<file path="config.mk">
export PLATFORM = ihp-sg13g2
export DESIGN_NAME = csr_commit_ctrl
export DESIGN_NICKNAME = d
export VERILOG_FILES = /design/src/rtl/ariane_pkg.sv /design/src/rtl/csr_commit_ctrl_watchdog.sv /design/src/rtl/csr_commit_ctrl.sv
export SDC_FILE = /design/constraint.sdc
export NUM_CORES = 1
export LEC_CHECK = 0
export BUFFER_PORTS_ARGS = -buffer_cell sg13g2_buf_2
export CORE_AREA = 20 20 197 200
export CTS_CLUSTER_SIZE = 4
export DETAILED_ROUTE_END_ITERATION = 7
export DIE_AREA = 0 0 217 220
export PLACE_DENSITY_LB_ADDON = 0.2
export SLEW_MARGIN = 20
export SYNTH_ARGS = -nofsm -noshare
export SYNTH_HDL_FRONTEND = slang
export SYNTH_SLANG_ARGS = --single-unit
</file>
<file path="constraint.sdc">
create_clock -name clk_i -period 1.6 [get_ports clk_i]
set_input_delay 0.24 -clock clk_i [delete_from_list [all_inputs] [get_ports clk_i]]
set_output_delay 0.24 -clock clk_i [all_outputs]
set_load 0.1 [all_outputs]
</file>
<file path="src/rtl/ariane_pkg.sv">
// ariane_pkg -- shared core types and constants used by the CSR commit path.
//   XLEN               : datapath width of CSR operands and results
//   fu_op              : functional-unit operation encoding
//   ILLEGAL_INSTR      : exception cause for an illegal CSR access
//   LP_VIOLATION_CAUSE : exception cause for a landing-pad label mismatch
//   CSR_TIMEOUT_CAUSE  : exception cause for a CSR file that never responds
package ariane_pkg;

    localparam int unsigned XLEN = 64;

    localparam logic [XLEN-1:0] ILLEGAL_INSTR      = 64'd2;
    localparam logic [XLEN-1:0] LP_VIOLATION_CAUSE = 64'd18;
    localparam logic [XLEN-1:0] CSR_TIMEOUT_CAUSE  = 64'd24;

    typedef enum logic [7:0] {
        ADD,
        SUB,
        CSR_WRITE,
        CSR_READ,
        CSR_SET,
        CSR_CLEAR,
        LPCLL
    } fu_op;

endpackage

</file>
<file path="src/rtl/csr_commit_ctrl_watchdog.sv">
// csr_resp_watchdog -- saturating cycle counter for an outstanding CSR response.
//   clk_i, rst_ni : clock, asynchronous active-low reset
//   en_i          : count this cycle (controller is waiting for a response)
//   clr_i         : return the count to zero
//   timeout_o     : asserted during the Timeout-th enabled cycle and after
module csr_resp_watchdog #(
    parameter int unsigned Timeout = 16
) (
    input  logic clk_i,
    input  logic rst_ni,
    input  logic en_i,
    input  logic clr_i,
    output logic timeout_o
);

    localparam int unsigned    CntW = (Timeout > 1) ? $clog2(Timeout) : 1;
    localparam logic [CntW-1:0] Last = CntW'(Timeout - 1);

    logic [CntW-1:0] cnt_q;

    always_ff @(posedge clk_i or negedge rst_ni) begin
        if (!rst_ni) begin
            cnt_q <= '0;
        end else if (clr_i) begin
            cnt_q <= '0;
        end else if (en_i && (cnt_q != Last)) begin
            cnt_q <= cnt_q + 1'b1;
        end
    end

    assign timeout_o = en_i && (cnt_q == Last);

endmodule

</file>
<file path="src/rtl/csr_commit_ctrl.sv">
// csr_commit_ctrl -- retires a CSR-class instruction at the scoreboard head by
// issuing one request to the CSR file and returning its result or exception.
//   flush_i, commit_valid_i, commit_op_i, commit_wdata_i, csr_addr_i : commit side
//   csr_commit_o                                    : pulse on grant, frees FU entry
//   csr_req_o, csr_op_o, csr_waddr_o, csr_wdata_o  : request to CSR file
//   csr_gnt_i, csr_rvalid_i, csr_rdata_i, csr_ex_i : CSR file handshake/response
//   wb_valid_o, wb_data_o, ex_valid_o, ex_cause_o  : one-cycle retire result
// Build option: define FCFI_LP_CHECK_EN to compare landing-pad labels on LPCLL.
module csr_commit_ctrl
    import ariane_pkg::*;
#(
    parameter int unsigned RespTimeout = 16,
    parameter int unsigned LabelW      = 8
) (
    input  logic            clk_i,
    input  logic            rst_ni,
    input  logic            flush_i,
    input  logic            commit_valid_i,
    input  fu_op            commit_op_i,
    input  logic [XLEN-1:0] commit_wdata_i,
    input  logic [11:0]     csr_addr_i,
    output logic            csr_commit_o,
    output logic            csr_req_o,
    output fu_op            csr_op_o,
    output logic [11:0]     csr_waddr_o,
    output logic [XLEN-1:0] csr_wdata_o,
    input  logic            csr_gnt_i,
    input  logic            csr_rvalid_i,
    input  logic [XLEN-1:0] csr_rdata_i,
    input  logic            csr_ex_i,
    output logic            wb_valid_o,
    output logic [XLEN-1:0] wb_data_o,
    output logic            ex_valid_o,
    output logic [XLEN-1:0] ex_cause_o
);

    if (RespTimeout == 0) begin : g_bad_timeout
        $error("RespTimeout must be at least 1");
    end
    if ((LabelW == 0) || (LabelW > XLEN)) begin : g_bad_labelw
        $error("LabelW must be in 1..XLEN");
    end

    typedef enum logic [1:0] {
        IDLE,
        REQ,
        WAIT,
        DONE
    } state_e;

    state_e          state_q, state_d;
    fu_op            op_q, op_d;
    logic [XLEN-1:0] wdata_q, wdata_d;
    logic [11:0]     addr_q, addr_d;
    logic [XLEN-1:0] rdata_q, rdata_d;
    logic [XLEN-1:0] cause_q, cause_d;
    logic            ex_q, ex_d;
    logic            drain_q, drain_d;
    logic            timeout;
    logic            lp_mismatch;

    csr_resp_watchdog #(
        .Timeout(RespTimeout)
    ) i_watchdog (
        .clk_i    (clk_i),
        .rst_ni   (rst_ni),
        .en_i     (state_q == WAIT),
        .clr_i    (state_q != WAIT),
        .timeout_o(timeout)
    );

`ifdef FCFI_LP_CHECK_EN
    assign lp_mismatch = (op_q == LPCLL) &&
                         (csr_rdata_i[LabelW-1:0] != wdata_q[LabelW-1:0]);
`else
    assign lp_mismatch = 1'b0;
`endif

    always_comb begin
        state_d      = state_q;
        op_d         = op_q;
        wdata_d      = wdata_q;
        addr_d       = addr_q;
        rdata_d      = rdata_q;
        cause_d      = cause_q;
        ex_d         = ex_q;
        drain_d      = drain_q;
        csr_commit_o = 1'b0;
        csr_req_o    = 1'b0;
        csr_op_o     = ADD;
        csr_waddr_o  = '0;
        csr_wdata_o  = '0;
        wb_valid_o   = 1'b0;
        wb_data_o    = '0;
        ex_valid_o   = 1'b0;
        ex_cause_o   = '0;

        unique case (state_q)
            IDLE: begin
                drain_d = 1'b0;
                if (commit_valid_i) begin
                    op_d    = commit_op_i;
                    wdata_d = commit_wdata_i;
                    addr_d  = csr_addr_i;
                    state_d = REQ;
                end
            end

            REQ: begin
                if (flush_i) begin
                    state_d = IDLE;
                end else begin
                    csr_req_o   = 1'b1;
                    csr_op_o    = op_q;
                    csr_waddr_o = addr_q;
                    csr_wdata_o = wdata_q;
                    if (csr_gnt_i) begin
                        csr_commit_o = 1'b1;
                        state_d      = WAIT;
                        if (csr_rvalid_i) begin
                            rdata_d = csr_rdata_i;
                            ex_d    = csr_ex_i | lp_mismatch;
                            cause_d = csr_ex_i    ? ILLEGAL_INSTR :
                                      lp_mismatch ? LP_VIOLATION_CAUSE : '0;
                            state_d = DONE;
                        end
                    end
                end
            end

            WAIT: begin
                // A flushed access still has to be drained from the CSR file;
                // its response is consumed here and never reported.
                if (flush_i) begin
                    drain_d = 1'b1;
                end
                if (csr_rvalid_i) begin
                    rdata_d = csr_rdata_i;
                    ex_d    = csr_ex_i | lp_mismatch;
                    cause_d = csr_ex_i    ? ILLEGAL_INSTR :
                              lp_mismatch ? LP_VIOLATION_CAUSE : '0;
                    state_d = (drain_q || flush_i) ? IDLE : DONE;
                end else if (timeout) begin
                    rdata_d = '0;
                    ex_d    = 1'b1;
                    cause_d = CSR_TIMEOUT_CAUSE;
                    state_d = (drain_q || flush_i) ? IDLE : DONE;
                end
            end

            DONE: begin
                if (!flush_i) begin
                    if (ex_q) begin
                        ex_valid_o = 1'b1;
                        ex_cause_o = cause_q;
                    end else begin
                        wb_valid_o = 1'b1;
                        wb_data_o  = rdata_q;
                    end
                end
                state_d = IDLE;
            end

            default: state_d = IDLE;
        endcase
    end

    always_ff @(posedge clk_i or negedge rst_ni) begin
        if (!rst_ni) begin
            state_q <= IDLE;
            op_q    <= ADD;
            wdata_q <= '0;
            addr_q  <= '0;
            rdata_q <= '0;
            cause_q <= '0;
            ex_q    <= 1'b0;
            drain_q <= 1'b0;
        end else begin
            state_q <= state_d;
            op_q    <= op_d;
            wdata_q <= wdata_d;
            addr_q  <= addr_d;
            rdata_q <= rdata_d;
            cause_q <= cause_d;
            ex_q    <= ex_d;
            drain_q <= drain_d;
        end
    end

endmodule

</file>
==> results by group, run 1 <==
Logic synthesis
  – Synth top area share: 0.555
  – Largest area contributor in the netlist: dfrbpq_1
  – Yosys reg bits: 158
  – Cells after synthesis: 690
  – Yosys warnings: 1
  – Top cells by area, synth: dfrbpq_1 (56%), mux2_1 (11%), and2_1 (9.8%)
  – Syn Std Cell Area: 13900 µm²
  – Yosys cell types: 25
  – Sequential area share after synthesis: 0.555
  – Synth Area per Inst: 20.2 µm²

Final layout
  – Final instance area: 23400 µm²
  – Area of the multi-input gates: 5100 µm²
  – Nets: 1274
  – Fill cell count: 1168
  – Layout cell share with drive strength beyond 1: 0.436
  – Register area: 7740 µm²
  – Commonest non-fill, non-tap cell in the layout: buf_2
  – Number of diodes: 0
  – P&R area growth vs syn: 67.9%
  – Most frequent cells in the layout: buf_2 (191), dfrbpq_1 (157), buf_16 (132)

STA
  – Final count of negative-setup-slack endpoints: 0
  – Setup_tns: 0 ps
  – Max-fanout violation count: 1
  – Min cycle time layout: 1530 ps
  – RSZ-0062 raised after global routing: yes
  – Skew final: 4.74 ps
  – Fin crit share: 0.957
  – Rel. slew slack: 0.900
  – Slew @ Worst Pin: 251 ps
  – Fmax achieved: 0.653 GHz
  – Hold slack: 58.3 ps
  – Hold Fails Final Rpt: 0
  – Slew Viols, Final: 0

Power
  – Cell area power density: 888 nW/µm²
  – Worst VDD drop: 0.0137 V
  – Int Power: 14.7 mW
  – Lkg Pwr: 794 nW
  – Design Power: 20.8 mW
  – Seq pwr share: 0.411
  – Sw power: 6.03 mW
  – Logic pwr share: 0.383
  – Clk pwr share: 0.206
  – Sw Share: 0.290

Route
  – Vias per cell: 5.36
  – Drt first-iter violations: 239
  – DRC: 0
  – DRT antenna net count: 0
  – Drt pass-1 iters: 4
  – Total wire length: 37000 µm
  – Vias post-DR: 5994
  – DR WL/cell: 33.0 µm

GRT
  – Vias in the first global route: 6689
  – Initial antenna violation count: 0
  – Grt total ovfl: 0
  – Pin count of the biggest net entering global routing: 17
  – First-pass GRT wire length: 52700 µm
  – Total Routing Usage GR: 0.100

Clock tree
  – Clk sink count: 158
  – Root Driver: buf_8
  – Clk slew on worst S/H paths: 30 ps
  – Inserted Clock Buffers: 49
  – Clock Tree Buf Depth: 3
  – CTS H-tree lvls: 5
  – TritonCTS clock tree: built
  – Worst-Skew Late Latency: 360 ps

Die
  – Taps Inserted: 0
  – Die Area: 47700 µm²
  – Row Count: 46
  – Die Y: 220 µm
  – Initial Util: 0.454
  – I/O pin count: 371
  – Die Span X: 217 µm
  – CORE AREA: 30700 µm²

Critical path
  – WS Path Type: flop to primary output
  – Crit Path Max Fanout: 7
  – Crit path capture type: primary output
  – Crit start category: flop
  – CP required: 1360 ps
  – Reg2reg setup slack: 220 ps
  – CP arrival: 1290 ps

Worst hold path
  – Hold WC Path Type: input port to flop

Placed design
  – Port-buffer cells: 309
  – Placed instance area: 21400 µm²
  – GP Congestion: 0.625
  – Detail Placement HPWL: 30500 µm

Outcome
  – Violated checks: max-fanout violations
  – Outcome: finished, violations left

Run
  – MaxCap Viol Count: 0
==> synth_stat cells (all sizes together) <==
cell type and number:
tielo 1, dfrbpq 158, mux2 84, buf 116, a21o 65, a22oi 1
nand2b 5, a21oi 6, nor3 8, nor2 11, nand3b 1, and4 1
inv 6, or2 1, nand2 2, and2 151, nand3 2, and3 65
o21ai 5, nand4 1
==> state kept, by name, indices dropped and copies added (netlist names) <==
signal,cells
addr_q,12
cause_q,2
drain_q,1
ex_q,1
i_watchdog.cnt_q,4
op_q,8
rdata_q,64
state_q,2
wdata_q,64
==> final timing paths <==
kind	from	end	cells past startpoint
setup / recovery	state_q[0]	wb_data_o[11]	6
hold / removal	csr_ex_i	ex_q	3
setup reg to reg	state_q[0]	rdata_q[38]	8
hold reg to reg	rdata_q[31]	rdata_q[31]	1
max in group asynchronous	rst_ni	rdata_q[11]	3
min in group asynchronous	rst_ni	op_q[0]	3
==> critical path, stage by stage, from the launching register on <==
cell,delay [ps]
dfrbpq_2,200
nand3_1,130
nor2_2,100
buf_8,100
buf_1,80
and2_1,90
buf_2,220
==> power by group through the flow <==
stage          combinational, mW  clock (mW)  sequential [mW]
2_1_floorplan               4.94           0             8.32
5_1_grt                     8.28        4.50             8.69
6_report                    7.95        4.27             8.54
4_1_cts                     7.88        4.32             8.56
3_5_place_dp                7.79           0             8.57
3_3_place_gp                7.67           0             8.54
==> area by class of cell <==
class	instances	area share
Multi-Input combinational cell	409	0.218
Clock buffer	49	0.0643
Clock inverter	2	0.000465
Tie cell	61	0.0189
Inverter	6	0.00140
Sequential cell	158	0.331
Timing Repair Buffer	434	0.366
==> metrics by stage <==
stage | setup WS [ps] | utilization | instances
6_report | 68.1 | 0.762 | 1119
5_1_grt | -26.2 | 0.762 | 1119
4_1_cts | 0.658 | 0.752 | 1116
3_5_place_dp | 77.2 | 0.697 | 1062
3_3_place_gp | 115 | 0.697 | 1062
2_1_floorplan | -3.59 | - | 750
==> logic make-up after synthesis <==
group | share of synthesized area
other cells | 0.000521
simple gates | 0.178
compound gates | 0.0672
mux | 0.109
buf+inv | 0.0894
flops | 0.555
==> per-layer routing <==
layer   vias to the layer above  routed length (µm)  global-route usage
Metal4                        0                 384                   0
Metal5                        -                   0                   0
Metal3                       47               17100               0.167
Metal2                     2777               19500               0.241
Metal1                     3170                   -                   -
==> repair_timing <==
action,4_1_cts,5_1_grt
endpoints found under the setup margin,136,111
hold endpoints to repair,0,0
resized for setup,61,67
setup buffers,3,3
pin swaps,1,11
hold buffers,0,0
Note: power is estimated with default switching activity, not from simulation.
==> inputs of run 2 (changes only) <==
--- a/config.mk
+++ b/config.mk
@@ -10,7 +10,8 @@
 export CTS_CLUSTER_SIZE = 4
 export DETAILED_ROUTE_END_ITERATION = 7
 export DIE_AREA = 0 0 217 220
-export PLACE_DENSITY_LB_ADDON = 0.2
+export GPL_TIMING_DRIVEN = 0
+export PLACE_DENSITY = 0.76
 export SLEW_MARGIN = 20
 export SYNTH_ARGS = -nofsm -noshare
 export SYNTH_HDL_FRONTEND = slang
==> results by group, run 2 (synthesized netlist as in run 1, its figures left out) <==
Outcome
  – Outcome: finished, violations left (unchanged)
  – Violated checks: max-fanout violations, negative setup slack (was max-fanout violations)

Power
  – Design Power: 20.8 mW (about the same)
  – Sw Share: 0.300 (was 0.290)
  – Sw power: 6.26 mW (was 6.03 mW)
  – Clk pwr share: 0.208 (was 0.206)
  – Int Power: 14.6 mW (was 14.7 mW)
  – Logic pwr share: 0.381 (was 0.383)
  – Cell area power density: 924 nW/µm² (was 888 nW/µm²)
  – Lkg Pwr: 818 nW (was 794 nW)
  – Worst VDD drop: 0.0143 V (was 0.0137 V)
  – Seq pwr share: 0.411 (about the same)

Critical path
  – Levels on crit path: 8 (was 6)
  – CP arrival: 1420 ps (was 1290 ps)
  – CP delay by family, top: buffers and inverters (unchanged)
  – CP peak stage delay: 200 ps (was 220 ps)
  – CP required: 1360 ps (about the same)
  – Crit start category: flop (unchanged)
  – Crit path cell chain: nand3_1 -> nor2_2 -> buf_8 -> buf_16 -> buf_8 -> buf_16 -> and2_1 -> buf_8 (was nand3_1 -> nor2_2 -> buf_8 -> buf_1 -> and2_1 -> buf_2)
  – FF-to-FF End: rdata_q[13] (was rdata_q[38])
  – WS Path Type: flop to primary output (unchanged)
  – Reg2reg setup slack: 80 ps (was 220 ps)
  – Slowest CP cell: dfrbpq_2 (was buf_2)
  – Critical Path Most Common Cell: buf_8
  – Buf/Inv on CP: 5 (was 3)
  – Crit Path Max Fanout: 8 (was 7)
  – Length in cells of the worst reg-to-reg path: 13 (was 8)
  – Worst setup endpoint: wb_data_o[12] (was wb_data_o[11])
  – CP startpoint: state_q[1] (was state_q[0])
  – Crit path capture type: primary output (unchanged)
  – Reg-to-reg startpoint: state_q[0] (unchanged)

Route
  – Wl on Metal2: 22900 µm (was 19500 µm)
  – Vias per cell: 5.52 (was 5.36)
  – DR WL/cell: 34.7 µm (was 33.0 µm)
  – Metal3 WL: 18200 µm (was 17100 µm)
  – DRT antenna net count: 0 (unchanged)
  – Drt first-iter violations: 261 (was 239)
  – Metal4 wire length: 542 µm (was 384 µm)
  – Drt pass-1 iters: 4 (unchanged)
  – DRC: 0 (unchanged)
  – Vias post-DR: 6630 (was 5994)
  – Total wire length: 41700 µm (was 37000 µm)

STA
  – Slew @ Worst Pin: 262 ps (was 251 ps)
  – Final count of negative-setup-slack endpoints: 40 (was 0)
  – Rel. slew slack: 0.896 (was 0.900)
  – Fin crit share: 1.04 (was 0.957)
  – Slew Viols, Final: 0 (unchanged)
  – Fmax achieved: 0.602 GHz (was 0.653 GHz)
  – Skew final: 5.44 ps (was 4.74 ps)
  – Max-fanout violation count: 1 (unchanged)
  – Min cycle time layout: 1660 ps (was 1530 ps)
  – RSZ-0062 raised after global routing: yes (unchanged)
  – Post-route setup slack: -60.9 ps (was 68.1 ps)
  – Hold Fails Final Rpt: 0 (unchanged)

Placed design
  – Port-buffer cells: 308 (was 309)
  – Detail Placement HPWL: 29500 µm (was 30500 µm)
  – Placement Setup Slack: -443 ps (was 77.2 ps)
  – Placed cells: 1135 (was 1062)
  – GP Congestion: 0.639 (was 0.625)

Final layout
  – Nets: 1357 (was 1274)
  – P&R area growth vs syn: 61.8% (was 67.9%)
  – Largest regs: rdata_q (64), wdata_q (64), addr_q (12) (unchanged)
  – Fill cell count: 1156 (was 1168)
  – Commonest non-fill, non-tap cell in the layout: buf_2 (unchanged)
  – Number of diodes: 0 (unchanged)
  – Layout cell share with drive strength beyond 1: 0.392 (was 0.436)
  – Final Instance Count excl. Fillers: 1202 (was 1119)
  – Most frequent cells in the layout: buf_2 (184), buf_8 (182), dfrbpq_1 (156) (was buf_2 (191), dfrbpq_1 (157), buf_16 (132))

Worst hold path
  – Hold WC Path Type: input port to flop (unchanged)

Die
  – Die Span X: 217 µm (unchanged)
  – CORE AREA: 30700 µm² (unchanged)
  – Die Y: 220 µm (unchanged)
  – Row Count: 46 (unchanged)
  – I/O pin count: 371 (unchanged)
  – Taps Inserted: 0 (unchanged)
  – Die Area: 47700 µm² (unchanged)
  – Initial Util: 0.454 (unchanged)

GRT
  – Total Routing Usage GR: 0.112 (was 0.100)
  – Vias in the first global route: 7238 (was 6689)
  – First-pass GRT wire length: 59300 µm (was 52700 µm)
  – Grt total ovfl: 0 (unchanged)
  – Initial antenna violation count: 0 (unchanged)
  – Pin count of the biggest net entering global routing: 17 (unchanged)

Clock tree
  – Clk slew on worst S/H paths: 30 ps (about the same)
  – CTS H-tree lvls: 5 (unchanged)
  – Clk sink count: 158 (unchanged)
  – Worst-Skew Late Latency: 370 ps (was 360 ps)
  – Inserted Clock Buffers: 49 (unchanged)
  – Clock Tree Buf Depth: 3 (unchanged)
  – TritonCTS clock tree: built (unchanged)
  – Root Driver: buf_8 (unchanged)

Run
  – MaxCap Viol Count: 0 (unchanged)
-- run 2: changes by cell type in the layout (fill, tap and decap cells not counted), moves of 7 or more --
cell    before  now
buf_8       67  182
buf_16     132   45
and2_1      72  124
and2_2      79   27
buf_1       80  129
buf_4       13   26
buf_2      191  184
-- run 2: through the flow --
stage,hold slack (ps),util,setup TNS [ps],cell area [µm²]
6_report,56.2,0.734,-1010,22600
3_3_place_gp,292,0.559,-125580,17200
2_1_floorplan,274,-,-34.6,14400
4_1_cts,32.4,0.719,-4220,22100
3_5_place_dp,295,0.578,-41220,17700
5_1_grt,35.6,0.734,-7370,22600
-- run 2: tightest hold or removal path: stages --
cell     delay [ps]
buf_2            70
inv_1            30
a22oi_1          50
-- run 2: layout make-up --
cell class | instances | area [µm²] | area share
Buffer | 112 | 1510 | 0.0669
Clock buffer | 49 | 1500 | 0.0667
Clock inverter | 2 | 10.9 | 0.000483
Inverter | 6 | 32.7 | 0.00145
Multi-Input combinational cell | 409 | 5000 | 0.222
Sequential cell | 158 | 7740 | 0.343
Tie cell | 61 | 443 | 0.0196
Timing Repair Buffer | 405 | 6310 | 0.280
-- run 2: power groups by stage --
stage	clock network [mW]	registers [mW]	logic, mW
finish	4.34	8.57	7.93
CTS	4.35	8.49	7.62
detailed placement	0	8.49	6.27
global route	4.54	8.70	8.26
global placement	0	8.51	5.97
floorplan	0	8.32	4.94
-- run 2: worst min-delay path by stage --
stage / from / endpoint / slack (ps) / cells after the start
2_1_floorplan: drain_q / drain_q / 270 / 2
3_3_place_gp: cause_q[3] / cause_q[3] / 290 / 2
3_5_place_dp: drain_q / drain_q / 290 / 2
4_1_cts: csr_ex_i / ex_q / 30 / 3
5_1_grt: commit_op_i[0] / op_q[0] / 40 / 2
6_report: csr_ex_i / ex_q / 60 / 3
-- run 2: timing repair --
action / 4_1_cts / 5_1_grt
hold buffers: 0 / 0
pin swaps: 14 / 8
setup buffers: 15 / 9
gates resized for setup: 367 / 74
endpoints found under the setup margin: 246 / 223
-- run 2: metal layers --
layer | track usage | up-vias | part of all wire
Metal1 | - | 3347 | -
Metal4 | 0.00149 | 3 | 0.013
Metal5 | 0 | - | 0.00017
Metal2 | 0.280 | 3183 | 0.55
Metal3 | 0.178 | 97 | 0.44
